File: config.mk
export PLATFORM = asap7
export DESIGN_NAME = dsi_lanes_arbiter_flat
export DESIGN_NICKNAME = d
export VERILOG_FILES = /design/src/rtl/dsi_lanes_arbiter_pkg.sv /design/src/rtl/dsi_lanes_arbiter_if.sv /design/src/rtl/dsi_lanes_arbiter_power_seq.sv /design/src/rtl/dsi_lanes_arbiter.sv /design/src/flat_wrapper.sv
export SDC_FILE = /design/constraint.sdc
export NUM_CORES = 1
export LEC_CHECK = 0
export BUFFER_PORTS_ARGS = -buffer_cell BUFx2_ASAP7_75t_R
export CORE_ASPECT_RATIO = 0.7
export CORE_MARGIN = 1.2
export CORE_UTILIZATION = 40
export CORNER = BC
export DETAILED_ROUTE_END_ITERATION = 6
export GPL_ROUTABILITY_DRIVEN = 0
export HOLD_SLACK_MARGIN = 5.0
export MAX_ROUTING_LAYER = M5
export PLACE_DENSITY = 0.68
export REMOVE_ABC_BUFFERS = 1
export SYNTH_ARGS = -nofsm -noshare
export SYNTH_HDL_FRONTEND = slang
export SYNTH_HIERARCHICAL = 1
export SYNTH_MINIMUM_KEEP_SIZE = 0
export SYNTH_SLANG_ARGS = --single-unit
File: constraint.sdc
# times in ps, capacitances in fF
create_clock -name clk_sys -period 490 [get_ports clk_sys]
set_input_delay 49 -clock clk_sys [delete_from_list [all_inputs] [get_ports clk_sys]]
set_output_delay 49 -clock clk_sys [all_outputs]
set_load 10 [all_outputs]
File: src/rtl/dsi_lanes_arbiter_pkg.sv
// Shared types and constants for the DSI lane arbiter and its power sequencer.
package dsi_arbiter_pkg;

  // One encoding covers both FSMs: the power sequencer uses OFF..CLK_UP, DOWN
  // and parks in IDLE once the lanes are up; the arbitration FSM uses IDLE,
  // BURST and GAP.
  typedef enum logic [2:0] {
    ST_OFF,
    ST_LINES_UP,
    ST_CLK_DLY,
    ST_CLK_UP,
    ST_IDLE,
    ST_BURST,
    ST_GAP,
    ST_DOWN
  } arb_state_t;

  localparam logic [1:0] GRANT_NONE = 2'b00;
  localparam logic [1:0] GRANT_CMD  = 2'b01;
  localparam logic [1:0] GRANT_VID  = 2'b10;

  localparam int GAP_CNT_W    = 8;   // GAP_CYCLES is limited to 1..255
  localparam int PWR_CNT_W    = 16;  // ready timeout and clock delay
  localparam int STARVE_CNT_W = 8;   // saturating port-0 streak

  // Port 0 wins unless port 1 is waiting and has been starved long enough.
  function automatic logic [1:0] pick_winner(input logic r0, input logic r1,
                                             input logic starved);
    if (r1 && (!r0 || starved)) return GRANT_VID;
    if (r0) return GRANT_CMD;
    return GRANT_NONE;
  endfunction

endpackage

File: src/rtl/dsi_lanes_arbiter_if.sv
// Word interface shared by the two packet sources and the lanes controller.
//
// Handshake: write_rqst is the valid; while it is high the source holds
// write_data/write_strb/last_word stable. The consumer answers with data_rqst,
// a one-cycle pulse that consumes the current word at that rising edge; the
// source may then present the next word (or drop write_rqst after last_word).
interface dsi_lanes_arbiter_if;
  logic [31:0] write_data;
  logic [3:0]  write_strb;
  logic        write_rqst;
  logic        last_word;
  logic        data_rqst;

  modport master (output write_data, write_strb, write_rqst, last_word,
                  input  data_rqst);
  modport slave  (input  write_data, write_strb, write_rqst, last_word,
                  output data_rqst);
endinterface

File: src/rtl/dsi_lanes_arbiter_power_seq.sv
// Lane power sequencer: data lanes first, then the clock lane after a fixed
// delay; orderly power-down that waits for the arbiter to finish its packet.
module dsi_lane_power_seq
  import dsi_arbiter_pkg::*;
#(
  parameter int LINES_TO_CLK_DELAY = 10,
  parameter int READY_TIMEOUT      = 1024
) (
  input  logic       clk_sys,
  input  logic       rst_n,
  input  logic       enable,
  input  logic       lines_ready,
  input  logic       clock_ready,
  input  logic       arb_quiet,
  output logic       lines_enable,
  output logic       clock_enable,
  output logic       timeout_error,
  output logic       power_ok,
  output logic       drain_req,
  output arb_state_t pwr_state
);

  localparam logic [PWR_CNT_W-1:0] TMO_LAST = PWR_CNT_W'(READY_TIMEOUT - 1);
  localparam logic [PWR_CNT_W-1:0] DLY_LAST = PWR_CNT_W'(LINES_TO_CLK_DELAY - 1);

  arb_state_t           state;
  logic [PWR_CNT_W-1:0] cnt;

  // Power FSM with registered lane enables and sticky timeout flag.
  always_ff @(posedge clk_sys or negedge rst_n) begin
    if (!rst_n) begin
      state         <= ST_OFF;
      cnt           <= '0;
      lines_enable  <= 1'b0;
      clock_enable  <= 1'b0;
      timeout_error <= 1'b0;
    end else begin
      if (!enable) timeout_error <= 1'b0;
      case (state)
        ST_OFF: begin
          cnt <= '0;
          // A timeout blocks restart until enable has been dropped.
          if (enable && !timeout_error) begin
            state        <= ST_LINES_UP;
            lines_enable <= 1'b1;
          end
        end
        ST_LINES_UP: begin
          if (!enable) begin
            state <= ST_DOWN;
          end else if (lines_ready) begin
            state <= ST_CLK_DLY;
            cnt   <= '0;
          end else if (cnt == TMO_LAST) begin
            timeout_error <= 1'b1;
            lines_enable  <= 1'b0;
            cnt           <= '0;
            state         <= ST_OFF;
          end else begin
            cnt <= cnt + 1'b1;
          end
        end
        ST_CLK_DLY: begin
          if (!enable) begin
            state <= ST_DOWN;
          end else if (cnt == DLY_LAST) begin
            state        <= ST_CLK_UP;
            clock_enable <= 1'b1;
            cnt          <= '0;
          end else begin
            cnt <= cnt + 1'b1;
          end
        end
        ST_CLK_UP: begin
          if (!enable) begin
            state <= ST_DOWN;
          end else if (clock_ready) begin
            state <= ST_IDLE;
            cnt   <= '0;
          end else if (cnt == TMO_LAST) begin
            timeout_error <= 1'b1;
            lines_enable  <= 1'b0;
            clock_enable  <= 1'b0;
            cnt           <= '0;
            state         <= ST_OFF;
          end else begin
            cnt <= cnt + 1'b1;
          end
        end
        ST_IDLE: begin
          if (!enable) state <= ST_DOWN;
        end
        ST_DOWN: begin
          cnt <= '0;
          // Clock lane goes first, and only once no packet is in flight.
          if (clock_enable) begin
            if (arb_quiet) clock_enable <= 1'b0;
          end else if (!clock_ready) begin
            lines_enable <= 1'b0;
            state        <= ST_OFF;
          end
        end
        default: state <= ST_OFF;
      endcase
    end
  end

  assign power_ok  = (state == ST_IDLE) && enable;
  assign drain_req = (state == ST_DOWN);
  assign pwr_state = state;

endmodule

File: src/rtl/dsi_lanes_arbiter.sv
// Two-source packet arbiter in front of the DSI lanes controller, with lane
// power sequencing and a programmable inter-packet gap.
module dsi_lanes_arbiter
  import dsi_arbiter_pkg::*;
#(
  parameter int GAP_CYCLES         = 4,
  parameter int LINES_TO_CLK_DELAY = 10,
  parameter int READY_TIMEOUT      = 1024,
  parameter int STARVE_LIMIT       = 8
) (
  input  logic                       clk_sys,
  input  logic                       rst_n,
  input  logic                       enable,
  dsi_lanes_arbiter_if.slave         req0,
  dsi_lanes_arbiter_if.slave         req1,
  dsi_lanes_arbiter_if.master        iface,
  output logic                       lines_enable,
  output logic                       clock_enable,
  input  logic                       lines_ready,
  input  logic                       clock_ready,
  output logic                       busy,
  output logic                       timeout_error,
  output logic [1:0]                 grant,
  output arb_state_t                 dbg_state
);

  localparam logic [GAP_CNT_W-1:0]    GAP_LAST   = GAP_CNT_W'(GAP_CYCLES - 1);
  localparam logic [STARVE_CNT_W-1:0] STARVE_LIM = STARVE_CNT_W'(STARVE_LIMIT);

  arb_state_t              arb_state;
  arb_state_t              pwr_state;
  logic [GAP_CNT_W-1:0]    gap_cnt;
  logic [STARVE_CNT_W-1:0] starve_cnt;
  logic                    power_ok;
  logic                    drain_req;
  logic                    sel_last;
  logic [1:0]              winner;

  dsi_lane_power_seq #(
    .LINES_TO_CLK_DELAY(LINES_TO_CLK_DELAY),
    .READY_TIMEOUT     (READY_TIMEOUT)
  ) u_power_seq (
    .clk_sys      (clk_sys),
    .rst_n        (rst_n),
    .enable       (enable),
    .lines_ready  (lines_ready),
    .clock_ready  (clock_ready),
    .arb_quiet    (grant == GRANT_NONE),
    .lines_enable (lines_enable),
    .clock_enable (clock_enable),
    .timeout_error(timeout_error),
    .power_ok     (power_ok),
    .drain_req    (drain_req),
    .pwr_state    (pwr_state)
  );

  // Arbitration decision for the current IDLE cycle.
  always_comb begin
    winner = pick_winner(req0.write_rqst, req1.write_rqst,
                         starve_cnt >= STARVE_LIM);
  end

  // Arbitration FSM: grant is held for a whole packet, then a gap follows.
  always_ff @(posedge clk_sys or negedge rst_n) begin
    if (!rst_n) begin
      arb_state  <= ST_IDLE;
      grant      <= GRANT_NONE;
      gap_cnt    <= '0;
      starve_cnt <= '0;
    end else begin
      case (arb_state)
        ST_IDLE: begin
          if (power_ok && (winner != GRANT_NONE)) begin
            grant     <= winner;
            arb_state <= ST_BURST;
            if (winner == GRANT_VID)
              starve_cnt <= '0;
            else if (starve_cnt != '1)
              starve_cnt <= starve_cnt + 1'b1;
          end
        end
        ST_BURST: begin
          if (iface.data_rqst && sel_last) begin
            grant     <= GRANT_NONE;
            gap_cnt   <= '0;
            arb_state <= ST_GAP;
          end
        end
        ST_GAP: begin
          // A pending power-down abandons the rest of the gap.
          if (drain_req || gap_cnt == GAP_LAST) arb_state <= ST_IDLE;
          else gap_cnt <= gap_cnt + 1'b1;
        end
        default: arb_state <= ST_IDLE;
      endcase
    end
  end

  // Zero-latency word mux toward the lanes controller.
  always_comb begin
    iface.write_data = '0;
    iface.write_strb = '0;
    iface.write_rqst = 1'b0;
    iface.last_word  = 1'b0;
    sel_last         = 1'b0;
    if (grant == GRANT_CMD) begin
      iface.write_data = req0.write_data;
      iface.write_strb = req0.write_strb;
      iface.write_rqst = req0.write_rqst;
      iface.last_word  = req0.last_word;
      sel_last         = req0.last_word;
    end else if (grant == GRANT_VID) begin
      iface.write_data = req1.write_data;
      iface.write_strb = req1.write_strb;
      iface.write_rqst = req1.write_rqst;
      iface.last_word  = req1.last_word;
      sel_last         = req1.last_word;
    end
  end

  assign req0.data_rqst = iface.data_rqst & grant[0];
  assign req1.data_rqst = iface.data_rqst & grant[1];
  assign busy           = (arb_state == ST_BURST) || (arb_state == ST_GAP);
  assign dbg_state      = (pwr_state == ST_IDLE) ? arb_state : pwr_state;

endmodule
File: src/flat_wrapper.sv
// flat-port wrapper written by rule: the top's interface ports become plain ports
module dsi_lanes_arbiter_flat import dsi_arbiter_pkg::*;
#(
  parameter int GAP_CYCLES         = 4,
  parameter int LINES_TO_CLK_DELAY = 10,
  parameter int READY_TIMEOUT      = 1024,
  parameter int STARVE_LIMIT       = 8
)
  (clk_sys, rst_n, enable, lines_enable, clock_enable, lines_ready, clock_ready, busy, timeout_error, grant, dbg_state, req0_write_data, req0_write_strb, req0_write_rqst, req0_last_word, req0_data_rqst, req1_write_data, req1_write_strb, req1_write_rqst, req1_last_word, req1_data_rqst, iface_write_data, iface_write_strb, iface_write_rqst, iface_last_word, iface_data_rqst);
  dsi_lanes_arbiter_if req0_i ();
  dsi_lanes_arbiter_if req1_i ();
  dsi_lanes_arbiter_if iface_i ();
  input  logic clk_sys;
  input  logic rst_n;
  input  logic enable;
  output logic lines_enable;
  output logic clock_enable;
  input  logic lines_ready;
  input  logic clock_ready;
  output logic busy;
  output logic timeout_error;
  output logic [1:0] grant;
  output arb_state_t dbg_state;
  input wire logic [$bits(req0_i.write_data)-1:0] req0_write_data;
  input wire logic [$bits(req0_i.write_strb)-1:0] req0_write_strb;
  input wire logic [$bits(req0_i.write_rqst)-1:0] req0_write_rqst;
  input wire logic [$bits(req0_i.last_word)-1:0] req0_last_word;
  output wire logic [$bits(req0_i.data_rqst)-1:0] req0_data_rqst;
  input wire logic [$bits(req1_i.write_data)-1:0] req1_write_data;
  input wire logic [$bits(req1_i.write_strb)-1:0] req1_write_strb;
  input wire logic [$bits(req1_i.write_rqst)-1:0] req1_write_rqst;
  input wire logic [$bits(req1_i.last_word)-1:0] req1_last_word;
  output wire logic [$bits(req1_i.data_rqst)-1:0] req1_data_rqst;
  output wire logic [$bits(iface_i.write_data)-1:0] iface_write_data;
  output wire logic [$bits(iface_i.write_strb)-1:0] iface_write_strb;
  output wire logic [$bits(iface_i.write_rqst)-1:0] iface_write_rqst;
  output wire logic [$bits(iface_i.last_word)-1:0] iface_last_word;
  input wire logic [$bits(iface_i.data_rqst)-1:0] iface_data_rqst;
  assign req0_i.write_data = req0_write_data;
  assign req0_i.write_strb = req0_write_strb;
  assign req0_i.write_rqst = req0_write_rqst;
  assign req0_i.last_word = req0_last_word;
  assign req0_data_rqst = req0_i.data_rqst;
  assign req1_i.write_data = req1_write_data;
  assign req1_i.write_strb = req1_write_strb;
  assign req1_i.write_rqst = req1_write_rqst;
  assign req1_i.last_word = req1_last_word;
  assign req1_data_rqst = req1_i.data_rqst;
  assign iface_write_data = iface_i.write_data;
  assign iface_write_strb = iface_i.write_strb;
  assign iface_write_rqst = iface_i.write_rqst;
  assign iface_last_word = iface_i.last_word;
  assign iface_i.data_rqst = iface_data_rqst;
  dsi_lanes_arbiter #(.GAP_CYCLES(GAP_CYCLES), .LINES_TO_CLK_DELAY(LINES_TO_CLK_DELAY), .READY_TIMEOUT(READY_TIMEOUT), .STARVE_LIMIT(STARVE_LIMIT)) u_core (.clk_sys(clk_sys), .rst_n(rst_n), .enable(enable), .req0(req0_i), .req1(req1_i), .iface(iface_i), .lines_enable(lines_enable), .clock_enable(clock_enable), .lines_ready(lines_ready), .clock_ready(clock_ready), .busy(busy), .timeout_error(timeout_error), .grant(grant), .dbg_state(dbg_state));
endmodule
==> summary.md <==
| Metric | Value |
|---|---|
| Reg-to-reg slack, setup | `203 ps` |
| Final critical path time including I/O delays and setup | `between 200 and 300 ps` |
| Max Buffers Root-to-Sink | `2` |
| Residual overflow from global routing | `0` |
| M2 wire length | `489 um` |
| Yosys top cell by area | `DFFASRHQNx1_ASAP7_75t_R` |
| Number of instances resized during post-cts repair | `0` |
| Top achievable clock speed | `roughly 3500 MHz` |
| RSZ-0062 raised after global routing | `no` |
| Die Wd | `approximately 15 um` |
| Routed length on M3 | `511 um` |
| Post-CTS clock slew at the launch and capture registers of the worst setup and hold paths | `20 ps` |
| # DRC | `0` |
| Number of routed nets with antenna violations | `0` |
| CTS Buf Count | `5` |
| M4 Routed Length | `just under 90 um` |
| Data required time at the worst endpoint | `521 ps` |
| Fin nets | `589` |
| Antenna diodes | `0` |
| Library cells used by synthesis | `37` |
| Critical Path AT | `319 ps` |
| Post-Layout Cell Count | `between 500 and 600` |
| TNS Setup | `0 ps` |
| Wire length per cell after detailed routing | `approximately 2.2 um` |
| First-pass GRT wire length | `1860 um` |
| Async SR Flop Fraction | `1.00` |
| Iter 0 DRT Violations | `78` |
| Worst slew margin relative to its limit | `0.554` |
| # setup viols final | `0` |
| Pin count of the biggest net entering global routing | `43` |
| Ranking of synthesized cells by instance count | `42 x DFFASRHQNx1_ASAP7_75t_R, 40 x AO22x1_ASAP7_75t_R, 33 x INVx1_ASAP7_75t_R, 29 x AO21x1_ASAP7_75t_R, 20 x NAND2x1_ASAP7_75t_R` |
| Overall global routing resource usage | `0.110` |
| Detailed-route wire length | `1230 um` |
| Timing startpoint of the critical path | `u_core/u_power_seq/pwr_state[2]$_DFFE_PN0P_` |
| Number of setup buffers added after CTS | `0` |
| Number of global-route vias before repair | `3782` |
| Actual transition at the worst max-transition pin | `143 ps` |
| Gate Count Post-Synth | `about 350` |
| Placed wire-length estimate after detailed placement | `about 1000 um` |
| Number of cell rows | `32` |
| Max-cap violations | `0` |
| Average cell area after synthesis | `0.131 sq um` |
| Reg-to-Reg End | `u_core/starve_cnt[6]$_DFFE_PN0P_` |
| Number of vias per cell after detailed routing | `approximately 7.2` |
| Number of storage elements in the synthesis netlist | `42` |
| Clock latency reported for the late side of the worst-skew pair | `43 ps` |
| Vertical extent of the die | `11.4 um` |
| Worst hold slack | `22.3 ps` |
| Endpoint type of the worst setup path | `flip-flop` |
| Power density normalized to cell area | `8150 nW/um^2` |
| Tcrit/Tclk final | `0.587` |
| Router iterations before antenna repair | `3` |
| Synth top area share | `0.347` |
| Post-detailed-placement cell area | `57.3 sq um` |
| Core region area | `110 sq um` |
| Top_reg_cell synth | `DFFASRHQNx1_ASAP7_75t_R` |
| Area of the die | `173 sq um` |
| Sequential cell area fraction in the yosys report | `0.347` |
| Number of synthesis warnings | `34` |
| Post-synth design cell area | `about 46 sq um` |
| Top area cells in the synthesized netlist | `DFFASRHQNx1_ASAP7_75t_R 35%, AO22x1_ASAP7_75t_R 11%, AO21x1_ASAP7_75t_R 5.5%` |
| Synthesis-to-finish area growth | `27.2%` |
| Clock tree skew after final layout | `2.60 ps` |
| Critical Path End | `u_core/starve_cnt[6]$_DFFE_PN0P_` |
| Final number of max-transition violations | `0` |
| Cell Count Post-Placement | `between 500 and 600` |
| Total via count after detailed routing | `4099` |
| TritonCTS clock tree | `built` |
| Critical Path Start Type | `flip-flop` |
| Reg2reg start | `u_core/u_power_seq/pwr_state[2]$_DFFE_PN0P_` |
| CTS H-tree lvls | `2` |
| Overall power | `475 uW` |
| Boundary Pins | `131` |
| Leak | `0.0322 uW` |
| Hold Path Cell Cnt | `2` |
| Number of cells on the worst reg-to-reg path | `7` |
| Worst min-delay path category | `in -> reg` |
| Most frequent cell after synthesis | `DFFASRHQNx1_ASAP7_75t_R` |
| Number of clock sinks seen by CTS | `42` |
| Hold_buf cts | `0` |
| Library cell used as clock root buffer | `BUFx4_ASAP7_75t_R` |
| Share of post-route cells with drive strength above 1 | `0.386` |
| Peak VDD IR | `around 2.8 mV` |
| Fin area | `58.3 sq um` |
| Final hold violations | `0` |
| Port Buf Inserts | `130` |
| Critical path start-end classification | `reg -> reg` |
| Initial core utilization | `0.417` |
| Critical-path maximum fanout | `15` |
| Result of the run | `complete, no violations` |
placed cells by master (no fill, tap or decap), types with 9 or more instances in the layout:
cell	Yosys	routed
AND4x1_ASAP7_75t_R	9	9
NOR2x1_ASAP7_75t_R	16	16
AND2x2_ASAP7_75t_R	13	13
OR4x1_ASAP7_75t_R	9	9
DFFASRHQNx1_ASAP7_75t_R	42	42
OA21x2_ASAP7_75t_R	16	16
BUFx2_ASAP7_75t_R	18	130
AO21x1_ASAP7_75t_R	29	29
AND3x1_ASAP7_75t_R	15	15
INVx1_ASAP7_75t_R	33	33
AO22x1_ASAP7_75t_R	40	40
TIEHIx1_ASAP7_75t_R	2	42
AOI21x1_ASAP7_75t_R	11	11
OAI21x1_ASAP7_75t_R	12	12
NAND2x1_ASAP7_75t_R	20	20
OR3x1_ASAP7_75t_R	13	13
OR2x2_ASAP7_75t_R	11	11
power breakdown:
group | internal, uW | switching (uW)
Sequential | 107 | 32.2
Clock | 48.6 | 45.0
Combinational | 99.0 | 143
Total | 255 | 220
critical path: stages (launching register included):
cell and delay [ps]:
DFFASRHQNx1_ASAP7_75t_R 84, INVx2_ASAP7_75t_R 37, AND3x1_ASAP7_75t_R 26, OA21x2_ASAP7_75t_R 18, AND3x1_ASAP7_75t_R 24, OA21x2_ASAP7_75t_R 33, AND5x1_ASAP7_75t_R 34, OR2x2_ASAP7_75t_R 14
through the flow:
step / utilization / worst slack [ps]
6_report: 0.530 / 203
5_1_grt: 0.530 / 195
4_1_cts: 0.530 / 205
3_5_place_dp: 0.521 / 207
3_3_place_gp: 0.521 / 211
2_1_floorplan: - / 207
registers in the layout, summed over array words and instances (netlist names):
signal,cells
u_core/u_power_seq/cnt,16
u_core/gap_cnt,8
u_core/starve_cnt,8
u_core/u_power_seq/pwr_state,3
u_core/arb_state,2
u_core/grant,2
u_core/u_power_seq/clock_enable,1
u_core/u_power_seq/lines_enable,1
u_core/u_power_seq/timeout_error,1
how the worst min path moves through the flow:
stage,start,endpoint,slack [ps]
after floorplan,rst_n,u_core/arb_state[0]$_DFFE_PN0P_,32
after global placement,u_core/u_power_seq/lines_enable$_DFFE_PN0P_,u_core/u_power_seq/lines_enable$_DFFE_PN0P_,39
after detailed placement,u_core/u_power_seq/lines_enable$_DFFE_PN0P_,u_core/u_power_seq/lines_enable$_DFFE_PN0P_,39
after CTS,req0_write_rqst,u_core/grant[0]$_DFFE_PN0P_,21
after global routing,req0_write_rqst,u_core/grant[0]$_DFFE_PN0P_,20
final,req0_write_rqst,u_core/grant[0]$_DFFE_PN0P_,22
cell type report:
type                            count  area, sq um
Sequential cell                    42         15.9
Inverter                           36         1.62
Clock buffer                        7        0.919
Clock inverter                      1       0.0875
Fill cell                         600         51.8
Tap cell                           64         1.87
Timing Repair Buffer              130         9.48
Multi-Input combinational cell    250         26.6
Tie cell                           42         1.84
layer usage:
metal / vias up / global-route usage / part of all wire
M1: 1547 / - / -
M2: 2162 / 0.201 / 0.40
M3: 251 / 0.145 / 0.41
M4: 139 / 0.0263 / 0.072
M5: 0 / 0.0440 / 0.12
M6: 0 / - / 0
M7: - / - / 0
kinds of logic (layout without fill, tap and decap cells):
logic type	Yosys count	count (layout)	share of synthesized area
xor gates and xnor gates	2	2	0.00699
and+or+nand+nor	120	120	0.249
other	2	42	0.00191
buffers and inverters	57	174	0.0709
AOI/OAI and AO/OA	128	128	0.324
DFF	42	42	0.347
Power figures use the tool's default switching activity.
